[src/rtl/decode_stage_pkg.sv]
// Shared instruction-set definitions for the decode stage: opcode constants
// and the opcode classification helpers used by decode, hazard detection
// and the verification model.
package decode_stage_pkg;

  localparam int unsigned OP_W = 6;

  // Opcode constants (command[31:26]).
  localparam logic [OP_W-1:0] INST_ADD  = 6'b000000;
  localparam logic [OP_W-1:0] INST_J    = 6'b000010;
  localparam logic [OP_W-1:0] INST_BEQ  = 6'b000100;
  localparam logic [OP_W-1:0] INST_BNE  = 6'b000101;
  localparam logic [OP_W-1:0] INST_FADD = 6'b011000;
  localparam logic [OP_W-1:0] INST_LW   = 6'b100011;
  localparam logic [OP_W-1:0] INST_FLW  = 6'b100111;
  localparam logic [OP_W-1:0] INST_SW   = 6'b101011;

  // Branches compare two registers, so their second source sits in [25:21].
  function automatic logic is_branch_inst(input logic [OP_W-1:0] op);
    return (op == INST_BEQ) || (op == INST_BNE);
  endfunction

  // Loads produce their result late; a dependent reader must wait one cycle.
  function automatic logic is_load_inst(input logic [OP_W-1:0] op);
    return (op == INST_LW) || (op == INST_FLW);
  endfunction

  // Destination register lives in the floating-point file.
  function automatic logic dst_is_fp(input logic [OP_W-1:0] op);
    return (op == INST_FLW) || (op == INST_FADD);
  endfunction

  // Destination register number: R-format (command[29:26]==0) uses [15:11],
  // every other format uses [25:21].
  function automatic logic [4:0] dst_field(input logic [31:0] command);
    return (command[29:26] == 4'b0000) ? command[15:11] : command[25:21];
  endfunction

endpackage

[src/rtl/decode_stage_fields.sv]
// Purely combinational field extraction for one instruction word: register
// read addresses, register-file selects and destination-file flag.
// Field positions are fixed for a 5-bit register number.
module decode_fields
  import decode_stage_pkg::*;
#(
  parameter int REG_W = 5
) (
  input  logic [31:0]      command,
  output logic [REG_W-1:0] reg1,
  output logic [REG_W-1:0] reg2,
  output logic             fmode1,
  output logic             fmode2,
  output logic             dst_fp
);

  logic [OP_W-1:0] opcode;

  assign opcode = command[31:26];

  // Decode read addresses and file selects from the instruction word.
  always_comb begin
    reg1 = command[20:16];
    if ((command[29:26] == 4'b0000) || is_branch_inst(opcode)) begin
      reg2 = command[25:21];
    end else begin
      reg2 = command[15:11];
    end
    fmode1 = command[30] & (command[29:27] != 3'b000);
    fmode2 = command[30] & (command[29:26] == 4'b0001);
    dst_fp = dst_is_fp(opcode);
  end

endmodule

[src/rtl/decode_stage.sv]
// Decode pipeline stage between fetch and execute. Drives the register-file
// read ports combinationally and captures the decoded instruction plus its
// operands into a one-entry output register with valid/ready handshake,
// synchronous flush and a load-use interlock that inserts one bubble.
// Optional write-back bypass: define DECODE_BYPASS_EN. Without it the wb_*
// inputs are ignored and the register file must be write-first.
module decode_stage
  import decode_stage_pkg::*;
#(
  parameter int XLEN         = 32,
  parameter int PC_W         = 32,
  parameter int REG_W        = 5,
  parameter bit HAZARD_CHECK = 1'b1
) (
  input  logic             clk,
  input  logic             rstn,
  input  logic             in_valid,
  output logic             in_ready,
  input  logic [PC_W-1:0]  in_pc,
  input  logic [31:0]      in_command,
  input  logic             flush,
  output logic [REG_W-1:0] reg1,
  output logic [REG_W-1:0] reg2,
  output logic             fmode1,
  output logic             fmode2,
  input  logic [XLEN-1:0]  reg_out1,
  input  logic [XLEN-1:0]  reg_out2,
  input  logic             wb_en,
  input  logic             wb_fmode,
  input  logic [REG_W-1:0] wb_no,
  input  logic [XLEN-1:0]  wb_data,
  output logic             out_valid,
  input  logic             out_ready,
  output logic [5:0]       opecode,
  output logic [15:0]      offset,
  output logic [PC_W-1:0]  pc_out,
  output logic [XLEN-1:0]  rs,
  output logic [XLEN-1:0]  rt,
  output logic [REG_W-1:0] rd_no,
  output logic [REG_W-1:0] rs_no,
  output logic [REG_W-1:0] rt_no,
  output logic             fmode1_reg,
  output logic             fmode2_reg,
  output logic             dst_fp
);

  logic             dst_fp_in;
  logic [REG_W-1:0] rd_in;
  logic             match1;
  logic             match2;
  logic             hazard;
  logic             load_en;
  logic [XLEN-1:0]  rs_next;
  logic [XLEN-1:0]  rt_next;

  decode_fields #(
    .REG_W (REG_W)
  ) u_fields (
    .command (in_command),
    .reg1    (reg1),
    .reg2    (reg2),
    .fmode1  (fmode1),
    .fmode2  (fmode2),
    .dst_fp  (dst_fp_in)
  );

  assign rd_in = REG_W'(dst_field(in_command));

  // Load-use detection against the held instruction; integer r0 never matches.
  always_comb begin
    // NOTE: every always_comb output gets a default first so no latch is inferred.
    match1 = 1'b0;
    match2 = 1'b0;
    if ((reg1 == rd_no) && (fmode1 == dst_fp) && !((reg1 == '0) && !fmode1)) begin
      match1 = 1'b1;
    end
    if ((reg2 == rd_no) && (fmode2 == dst_fp) && !((reg2 == '0) && !fmode2)) begin
      match2 = 1'b1;
    end
    hazard = HAZARD_CHECK && out_valid && is_load_inst(opecode) && (match1 || match2);
  end

  assign in_ready = flush | ((~out_valid | out_ready) & ~hazard);
  assign load_en  = in_valid & in_ready & ~flush;

  // Operand selection: register-file data, optionally overridden by write-back.
  always_comb begin
    rs_next = reg_out1;
    rt_next = reg_out2;
`ifdef DECODE_BYPASS_EN
    if (wb_en && (wb_no == reg1) && (wb_fmode == fmode1) && !((wb_no == '0) && !wb_fmode)) begin
      rs_next = wb_data;
    end
    if (wb_en && (wb_no == reg2) && (wb_fmode == fmode2) && !((wb_no == '0) && !wb_fmode)) begin
      rt_next = wb_data;
    end
`endif
  end

`ifndef DECODE_BYPASS_EN
  logic unused_wb;
  assign unused_wb = ^{wb_en, wb_fmode, wb_no, wb_data};
`endif

  // Output valid flag: flush, accept, drain/bubble, or hold, in that priority.
  always_ff @(posedge clk or negedge rstn) begin
    // NOTE: sequential state uses non-blocking assignments only.
    if (!rstn) begin
      out_valid <= 1'b0;
    end else if (flush) begin
      out_valid <= 1'b0;
    end else if (in_valid && in_ready) begin
      out_valid <= 1'b1;
    end else if (out_ready && out_valid && (!in_valid || hazard)) begin
      out_valid <= 1'b0;
    end
  end

  // Payload register: loaded only on acceptance, otherwise held stable.
  always_ff @(posedge clk or negedge rstn) begin
    if (!rstn) begin
      opecode    <= INST_J;
      offset     <= '0;
      pc_out     <= '0;
      rs         <= '0;
      rt         <= '0;
      rd_no      <= '0;
      rs_no      <= '0;
      rt_no      <= '0;
      fmode1_reg <= 1'b0;
      fmode2_reg <= 1'b0;
      dst_fp     <= 1'b0;
    end else if (load_en) begin
      opecode    <= in_command[31:26];
      offset     <= in_command[15:0];
      pc_out     <= in_pc;
      rs         <= rs_next;
      rt         <= rt_next;
      rd_no      <= rd_in;
      rs_no      <= reg1;
      rt_no      <= reg2;
      fmode1_reg <= fmode1;
      fmode2_reg <= fmode2;
      dst_fp     <= dst_fp_in;
    end
  end

endmodule

[config.mk]
export PLATFORM = ihp-sg13g2
export DESIGN_NAME = decode_stage
export DESIGN_NICKNAME = d
export VERILOG_FILES = /design/src/rtl/decode_stage_pkg.sv /design/src/rtl/decode_stage_fields.sv /design/src/rtl/decode_stage.sv
export SDC_FILE = /design/constraint.sdc
export NUM_CORES = 1
export LEC_CHECK = 0
export BUFFER_PORTS_ARGS = -buffer_cell sg13g2_buf_2
export CAP_MARGIN = 40
export CORE_UTILIZATION = 47
export DETAILED_ROUTE_END_ITERATION = 8
export PLACE_DENSITY = 0.84
export SYNTH_ARGS = -nofsm -noshare
export SYNTH_HDL_FRONTEND = slang
export SYNTH_HIERARCHICAL = 1
export SYNTH_SLANG_ARGS = --single-unit
[constraint.sdc]
create_clock -name clk -period 2.1 [get_ports clk]
set_clock_uncertainty 0.2 [all_clocks]
set_input_delay 0.105 -clock clk [delete_from_list [all_inputs] [get_ports clk]]
set_output_delay 0.105 -clock clk [all_outputs]
set_load 0.01 [all_outputs]
==> results of run 1 <==
-- worst paths after layout --
| kind | to | cells after the start |
|---|---|---|
| max reg2reg | pc_out[15] | 8 |
| min in group asynchronous | offset[6] | 2 |
| max in group asynchronous | rt[28] | 5 |
| max | reg2[0] | 15 |
| min reg2reg | offset[9] | 1 |
| min | opecode[1] | 4 |
-- routing by layer --
| metal | wire length, µm | share of wire | track usage |
|---|---|---|---|
| Metal5 | 0 | 0 | 0 |
| Metal4 | 2199 | 0.067 | 0.01025 |
| Metal3 | 12140 | 0.37 | 0.1619 |
| Metal2 | 18690 | 0.57 | 0.3458 |
-- power breakdown --
group	internal, mW	switching (mW)
clock network	2.27	0.979
registers	4.03	0.194
logic	0.750	0.523
-- cell families (layout without fill, tap and decap cells) --
logic type             Yosys count  after routing  synth area share
multiplexers                   141            141            0.2400
flip-flops                     137            137            0.6265
AND/OR/NAND/NOR                 53             53           0.05014
buffers and inverters           26            562           0.05522
AO/OA/AOI/OAI                   14             14           0.01457
XOR/XNOR                        10             10           0.01355
-- timing repair --
item / 4_1_cts / 5_1_grt
endpoints found under the setup margin: 0 / 134
setup buffers: 0 / 20
hold buffers: 132 / 0
endpoints found under the hold margin: 145 / 0
gates resized for setup: 0 / 17
-- worst max-delay path: cells and delay by family --
family / cells / cell delay (ps)
simple gates: 1 / 220
compound gates: 2 / 190
buf+inv: 12 / 1230
-- Yosys cell counts, drive strengths merged --
master and instances:
a21o 5, a21oi 1, a221oi 2, and3 1, buf 22, dfrbpq 137
inv 4, mux2 141, nand2 13, nand2b 3, nand3 4, nand4 13
nor2 4, nor2b 4, nor3 1, nor4 7, o21ai 6, or2 3
xor2 10
-- cell type report --
type / instances / share of cell area
clock inverters: 9 / 0.002818
inverters: 4 / 0.001566
flip-flops and latches: 137 / 0.3861
clock buffers: 49 / 0.08653
repair buffers: 500 / 0.3266
multi-input cells: 218 / 0.1964
-- cell usage in the layout, fill, tap and decap left out, drive strengths merged, types with 2 or more instances in the layout --
master	count
o21ai	6
nand4	13
or2	3
dfrbpq	137
inv	13
nor2b	4
nand2b	3
dlygate4sd3	129
a21o	5
mux2	141
nand3	4
nor2	4
nor4	7
dlygate4sd2	3
xor2	10
buf	417
nand2	13
a221oi	2
-- stage by stage --
step	power (mW)	area, µm²
global placement	5.248	13470
finish	8.745	17380
CTS	8.676	17180
global route	9.001	17380
detailed placement	5.291	13470
floorplan	4.681	10710
==> reports/qor.csv, run 1 <==
stage,metric,value,unit
run_status,status,"finished, violations left",
run_status,failed_checks,fanout limit,
routing,initialDrtViolationCount,435,
setup_path,slowest_stage,dlygate4sd3_1,
floorplanning,io_pins,322,
synth,ys_seq_area_frac,0.6265,
routing,via_per_inst,6.005,
layout,regArea,6711,µm²
floorplanning,die_y,186.0,µm
synth,ys_warn_count,4,
timing,period_share,0.9744,
setup_path,timing.rr.start,rd_no[4],
floorplanning,die_area,34580,µm²
global_routing,grt_max_degree,17,
global_routing,grt_util_all_layers,0.1242,
setup_path,path_common_cell,buf_1,
clock_network,numCtsBuffers,49,
layout,multi_input_area,3415,µm²
place,gp_congestion,0.5895,
routing,antenna_left,0,
setup_path,reg2reg_slack,380,ps
clock_network,ctsHtreeMaxLevel,5,
setup_path,cp_max_fo,4,
hold_path,hold_class,primary input to flip-flop,
timing,min_period,2046,ps
clock_network,cts.sinks,137,
timing,worst_pin_slew,653.4,ps
timing,hold_viol_final,0,
setup_path,crit_type,primary input to output pin,
setup_path,cp-start-kind,primary input,
timing,fin_ws,53.79,ps
floorplanning,n_tap_cell,0,
setup_path,worstPathArrival,1740,ps
layout,fin_cells,917,
layout,drive_gt1_frac,0.4111,
clock_network,cts_root_buffer,buf_8,
pwr,total_leakage_power,521.9,nW
place,port_buffers,282,
floorplanning,die_w,186.0,µm
timing,setup_viol,0,
clock_network,cts_tree,built,
synth,synth_largest_area_cell,dfrbpq_1,
global_routing,grt_overflow_total,0,
routing,routed_wl,33030,µm
timing,slew_headroom,0.7394,
clock_network,cts_buffer_depth,3,
layout,reg_top3,"pc_out: 32 flops, rs: 32 flops, rt: 32 flops",
global_routing,antenna_found_initial,0,
layout,area_delta_synth_final,62.28,%
clock_network,clk_pin_slew_worst_paths,20,ps
routing,detail_route.wl_per_cell,36.02,µm
place,hpwl,20420,µm
timing,fin_tns_setup,0,ps
timing,drv_fanout,1,
setup_path,worstSetupEndpointType,output pin,
setup_path,slowest_delay,360,ps
synth,synth_cell_types,25,
setup_path,worstSetupStartpoint,in_command[11],
synth,synth.cell_area,10710,µm²
routing,first_pass_iters,4,
synth,netlist_instances,381,
global_routing,grt_pass1_vias,5629,
layout,post-route-util,0.7849,
synth,synth_area_leaders,"dfrbpq_1, mux2_1, buf_16",
routing,drc,0,
timing,clock.fmax,488.7,MHz
layout,num-fill-cells,670,
place,post-place-ws,-29.38,ps
floorplanning,start_util,0.4837,
synth,synth_seq_cells,137,
timing,timing.hold.ws,33.70,ps
pwr,ir_drop,6.041,mV
floorplanning,rows,39,
hold_path,hp-start,in_command[27],
timing,maxSlewViolCount,0,
global_routing,grt_pass1_wl,46840,µm
synth,synth_fp_nets,553,
setup_path,cp.required,1790,ps
routing,vias,5507,
clock_network,insertion_delay,360,ps
synth,avgSynthCellArea,28.12,µm²
floorplanning,core-area,22150,µm²
pwr,power_per_cell_area,503.1,nW/µm²
setup_path,path_cells,dlygate4sd3_1 > buf_2 > o21ai_1 > a21o_1 > nand4_1 > buf_2 > buf_1 > buf_1 > buf_1 > buf_1 > buf_1 > buf_1 > buf_1 > buf_1 > buf_2,
layout,diodes,0,
flow_run,drv_cap,0,
synth,synth.top_cell.area_share,0.6265,
place,dp_cells,708,
layout,finalNetCount,1082,
Note: power is estimated with default switching activity, not from simulation.
==> run 2, diff against run 1 <==
--- a/config.mk
+++ b/config.mk
@@ -9,6 +9,7 @@
 export CAP_MARGIN = 40
 export CORE_UTILIZATION = 47
 export DETAILED_ROUTE_END_ITERATION = 8
+export MAX_ROUTING_LAYER = Metal4
 export PLACE_DENSITY = 0.84
 export SYNTH_ARGS = -nofsm -noshare
 export SYNTH_HDL_FRONTEND = slang
==> run 2 against run 1 <==
Net effect: the run ends with fanout limit, setup timing unresolved; setup slack got worse by 120 ps; worst hold slack gained 60 ps; critical path depth did not move; design area hardly changed; via count increased by 0.45%; combinational power barely moved; die area unchanged; global-route usage rose by 4.8 points; maximum frequency decreased by 5.5%; critical endpoint is now in_ready; largest cell class unchanged; largest power group unchanged; highest routed layer unchanged.
==> reports/qor.csv, run 2 (same netlist as run 1, synthesis figures left out) <==
stage,metric,value,unit
run_status,status,"finished, violations left",
run_status,failed_checks,"fanout limit, setup timing",
routing,initialDrtViolationCount,486,
routing,wl_metal3,12270,µm
global_routing,grt_util_all_layers,0.1720,
global_routing,top_usage_layer,Metal2,
layout,area_delta_synth_final,62.43,%
setup_path,crit_type,primary input to output pin,
floorplanning,die_area,34580,µm²
timing,period_share,1.031,
layout,finalNetCount,1080,
pwr,ir_drop,5.677,mV
hold_path,hold_class,primary input to flip-flop,
layout,drive_gt1_frac,0.4208,
setup_path,cp.required,1790,ps
routing,routed_wl,33100,µm
global_routing,use_metal3,0.1629,
timing,maxSlewViolCount,0,
timing,clock.fmax,462.1,MHz
timing,fin_tns_setup,-1804,ps
layout,final_common_cell,buf_2,
clock_network,clk_pin_slew_worst_paths,30,ps
clock_network,cts_root_buffer,buf_8,
global_routing,metal2_usage,0.3455,
global_routing,grt_use_metal4,0.01012,
timing,setup_viol,85,
pwr,power_per_cell_area,502.5,nW/µm²
timing,hold_viol_final,0,
place,gp_congestion,0.7412,
setup_path,slowest_stage,dlygate4sd3_1,
clock_network,cts_buffer_depth,3,
routing,first_pass_iters,5,
floorplanning,core-area,22150,µm²
timing,slew_headroom,0.7534,
global_routing,grt_overflow_total,0,
layout,final_cell_mix,"buf_2, dfrbpq_1, mux2_1",
setup_path,crit_buf_inv,7,
timing,worst_pin_slew,618.4,ps
global_routing,grt_pass1_vias,5664,
layout,reg_top3,"pc_out: 32 flops, rs: 32 flops, rt: 32 flops",
routing,vias,5532,
clock_network,insertion_delay,360,ps
clock_network,cts.sinks,137,
floorplanning,rows,39,
routing,antenna_left,0,
setup_path,worstSetupEndpointType,output pin,
timing,min_period,2164,ps
layout,diodes,0,
global_routing,grt_max_degree,17,
floorplanning,n_tap_cell,0,
routing,drc,0,
routing,wirelength_metal2,18670,µm
floorplanning,start_util,0.4837,
clock_network,cts_tree,built,
pwr,total_leakage_power,521.3,nW
setup_path,cp_max_fo,8,
setup_path,cp-start-kind,primary input,
floorplanning,io_pins,322,
flow_run,drv_cap,0,
timing,rsz0062_at_grt,yes,
place,port_buffers,282,
setup_path,path_cells,dlygate4sd3_1 > buf_4 > nor4_2 > buf_2 > buf_1 > nand2_1 > nand4_1 > buf_4 > nor4_2 > a221oi_1 > nand3_1 > buf_1 > nand3_1 > nand2b_1 > buf_2,
setup_path,slowest_delay,370,ps
setup_path,cp_top_family,buffers and inverters,
routing,wl_metal4,2168,µm
global_routing,antenna_found_initial,0,
floorplanning,die_w,186.0,µm
clock_network,ctsHtreeMaxLevel,5,
routing,detail_route.wl_per_cell,36.18,µm
layout,post-route-util,0.7856,
place,hpwl,20420,µm
setup_path,worstPathArrival,1860,ps
clock_network,numCtsBuffers,49,
routing,via_per_inst,6.046,
floorplanning,die_y,186.0,µm
timing,drv_fanout,1,
timing,fin_ws,-64.18,ps
global_routing,grt_pass1_wl,46990,µm
[run 2: per-layer routing]
metal | up-vias | part of all wire
Metal2 | 2702 | 0.56
Metal1 | 2551 | -
Metal4 | 0 | 0.065
Metal5 | - | 0
Metal3 | 279 | 0.37
[run 2: final cells by class]
| class | count | area (µm²) |
|---|---|---|
| clock inverter | 9 | 48.99 |
| timing repair buffer | 498 | 5679 |
| fill | 674 | 4748 |
| clock buffer | 49 | 1504 |
| multi-input combinational | 218 | 3429 |
| inverter | 4 | 27.22 |
| sequential | 137 | 6711 |
[run 2: timing repair]
| action | 4_1_cts | 5_1_grt |
|---|---|---|
| gates resized for setup | 0 | 19 |
| hold buffers | 132 | 0 |
| hold endpoints to repair | 145 | 0 |
| setup buffers | 0 | 18 |
| endpoints found under the setup margin | 0 | 133 |
[run 2: path summary, 6_finish.rpt]
check | start | endpoint | slack, ps | cells after the start
max | in_command[27] | in_ready | -60 | 15
min | reg_out1[17] | rs[17] | 90 | 3
max reg2reg | rd_no[4] | rt[21] | 400 | 8
min reg2reg | offset[9] | offset[9] | 110 | 1
max in group asynchronous | rstn | rt[29] | 900 | 5
min in group asynchronous | rstn | offset[6] | 140 | 2
[run 2: power breakdown]
part	internal, mW	total (mW)	switching (mW)
Combinational	0.753	1.28	0.525
Clock	2.27	3.24	0.972
Sequential	4.03	4.23	0.195
Total	7.05	8.74	1.69
[run 2: metrics by stage]
step / worst slack (ps) / hold slack, ps / area, µm² / total power, mW / cells
2_1_floorplan: 71.38 / -42.28 / 10710 / 4.681 / 381
3_3_place_gp: 22.18 / 31.38 / 13470 / 5.248 / 708
3_5_place_dp: -29.38 / 41.99 / 13470 / 5.291 / 708
4_1_cts: 7.654 / 76.71 / 17180 / 8.676 / 898
5_1_grt: -127.1 / 63.85 / 17400 / 9.006 / 915
6_report: -64.18 / 94.09 / 17400 / 8.743 / 915
[run 2: worst register-to-register path, stage by stage (launching register included)]
cell	delay, ps
dfrbpq_1	260
xor2_1	120
nor4_1	180
nand3_1	170
nand4_1	110
buf_4	150
buf_8	100
buf_4	120
mux2_1	170
==> run 3, diff against run 2 <==
--- a/config.mk
+++ b/config.mk
@@ -7,10 +7,11 @@
 export LEC_CHECK = 0
 export BUFFER_PORTS_ARGS = -buffer_cell sg13g2_buf_2
 export CAP_MARGIN = 40
-export CORE_UTILIZATION = 47
+export CORE_UTILIZATION = 45
 export DETAILED_ROUTE_END_ITERATION = 8
 export MAX_ROUTING_LAYER = Metal4
-export PLACE_DENSITY = 0.84
+export PLACE_DENSITY = 0.81
+export SLEW_MARGIN = 20
 export SYNTH_ARGS = -nofsm -noshare
 export SYNTH_HDL_FRONTEND = slang
 export SYNTH_HIERARCHICAL = 1
==> run 3 against run 2 <==
Net effect: the run ends with fanout limit unresolved; flip-flop and latch count stayed put; non-clock buffer count decreased by 6; sequential share of layout area rose by 0.53 points; first-iteration DRC count down 2.7%; clock-buffer cell count did not move; setup slack improved by 120 ps; utilization is 4.7 points lower; wire length shrank 2.3%; clock power is essentially flat; via count fell by 3.4%.
==> reports/qor.csv, run 3 (same netlist as run 1, synthesis figures left out) <==
stage,metric,value,unit
hold_path,hold_class,primary input to flip-flop,
run_status,status,"finished, violations left",
place,hpwl,20750,µm
pwr,power_per_cell_area,507.8,nW/µm²
clock_network,numCtsBuffers,49,
place,gp_congestion,0.7430,
routing,vias,5342,
routing,routed_wl,32350,µm
layout,finalNetCount,1074,
floorplanning,rows,40,
clock_network,ctsHtreeMaxLevel,5,
setup_path,cp_max_fo,8,
routing,drc,0,
flow_run,drv_cap,0,
routing,via_per_inst,5.877,
routing,detail_route.wl_per_cell,35.58,µm
pwr,total_leakage_power,584.0,nW
layout,final_cell_mix,"buf_2, dfrbpq_1, mux2_1, dlygate4sd3_1, buf_1",
setup_path,worstSetupEndpointType,flip-flop,
layout,area_delta_synth_final,60.23,%
timing,setup_viol,0,
layout,diodes,0,
timing,timing.hold.ws,20.55,ps
run_status,failed_checks,fanout limit,
global_routing,grt_pass1_vias,5646,
clock_network,cts_root_buffer,buf_8,
clock_network,clk_pin_slew_worst_paths,20,ps
clock_network,cts_buffer_depth,3,
floorplanning,die_y,189.3,µm
routing,antenna_left,0,
setup_path,worstPathArrival,2100,ps
setup_path,cp-start-kind,primary input,
timing,slew_headroom,0.8865,
floorplanning,io_pins,322,
layout,post-route-util,0.7391,
timing,period_share,0.9747,
timing,hold_viol_final,0,
timing,drv_fanout,1,
global_routing,grt_pass1_wl,47010,µm
global_routing,grt_overflow_total,0,
timing,min_period,2047,ps
setup_path,crit_type,primary input to flip-flop,
timing,fin_ws,53.07,ps
floorplanning,start_util,0.4613,
floorplanning,n_tap_cell,0,
routing,initialDrtViolationCount,473,
global_routing,antenna_found_initial,0,
pwr,report.power.total,8.717,mW
setup_path,cp.required,2150,ps
global_routing,grt_util_all_layers,0.1648,
global_routing,grt_max_degree,17,
timing,worst_pin_slew,284.6,ps
layout,reg_top3,"pc_out: 32 flops, rs: 32 flops, rt: 32 flops",
floorplanning,die_area,35830,µm²
layout,final_common_cell,buf_2,
place,port_buffers,282,
place,post-place-ws,-327.0,ps
timing,maxSlewViolCount,0,
pwr,ir_drop,7.132,mV
clock_network,cts_tree,built,
floorplanning,core-area,23220,µm²
clock_network,cts.sinks,137,
layout,drive_gt1_frac,0.4015,
routing,first_pass_iters,5,
clock_network,insertion_delay,380,ps
layout,num-fill-cells,850,
floorplanning,die_w,189.3,µm
timing,clock.fmax,488.5,MHz
## run 3: changes by cell type in the layout (fill, tap and decap cells not counted), moves of 2 or more
cell           previous run  this run
buf_1                    48        55
buf_16                   19        16
buf_2                   295       289
buf_4                    12         8
buf_8                    41        39
dlygate4sd3_1           132       134
## run 3: where the power goes
group          total [mW]  switching [mW]  internal [mW]
clock network        3.24           0.973           2.27
logic                1.25           0.513          0.737
registers            4.22           0.194           4.03
## run 3: final cells by class
| type | instances | area (µm²) | share of cell area |
|---|---|---|---|
| Sequential cell | 137 | 6711 | 0.3910 |
| Timing Repair Buffer | 492 | 5467 | 0.3185 |
| Multi-Input combinational cell | 218 | 3409 | 0.1986 |
| Clock buffer | 49 | 1504 | 0.08763 |
| Clock inverter | 9 | 48.99 | 0.002854 |
| Inverter | 4 | 23.59 | 0.001374 |
## run 3: path summary, 6_finish.rpt
path                                 from          to  slack, ps  cells after the start
min reg2reg                        rt[24]      rt[24]        110                      1
min                        in_command[30]      dst_fp         20                      6
max                        in_command[23]   offset[0]         50                     13
max reg2reg                      rd_no[4]   offset[0]        280                      9
min in group asynchronous            rstn  offset[15]        180                      2
max in group asynchronous            rstn  pc_out[27]        810                      5
## run 3: timing repair
| item | in CTS | in global routing |
|---|---|---|
| hold endpoints to repair | 141 | 0 |
| hold buffers | 134 | 0 |
| endpoints found under the setup margin | 0 | 11 |
| resized for setup | 0 | 2 |
| setup buffers | 0 | 3 |
## run 3: metal layers
metal	wire length [µm]	track usage	up-vias
Metal1	-	-	2543
Metal2	18350	0.3246	2600
Metal3	12640	0.1631	199
Metal4	1349	0.007097	0
Metal5	0	-	-
## run 3: through the flow
stage	instance area, µm²	TNS [ps]	instances
floorplan	10710	0	381
global placement	13380	-1211	713
detailed placement	13390	-11020	714
CTS	17130	0	906
global route	17160	-1.009	909
finish	17160	0	909
## run 3: critical path: stages
cell and delay (ps):
dlygate4sd3_1 360, buf_2 90, nand4_1 70, nand4_1 220, xor2_1 150, nor4_1 170
nand3_1 140, nand4_1 110, buf_4 140, buf_8 80, buf_2 150, buf_1 140
mux2_1 180
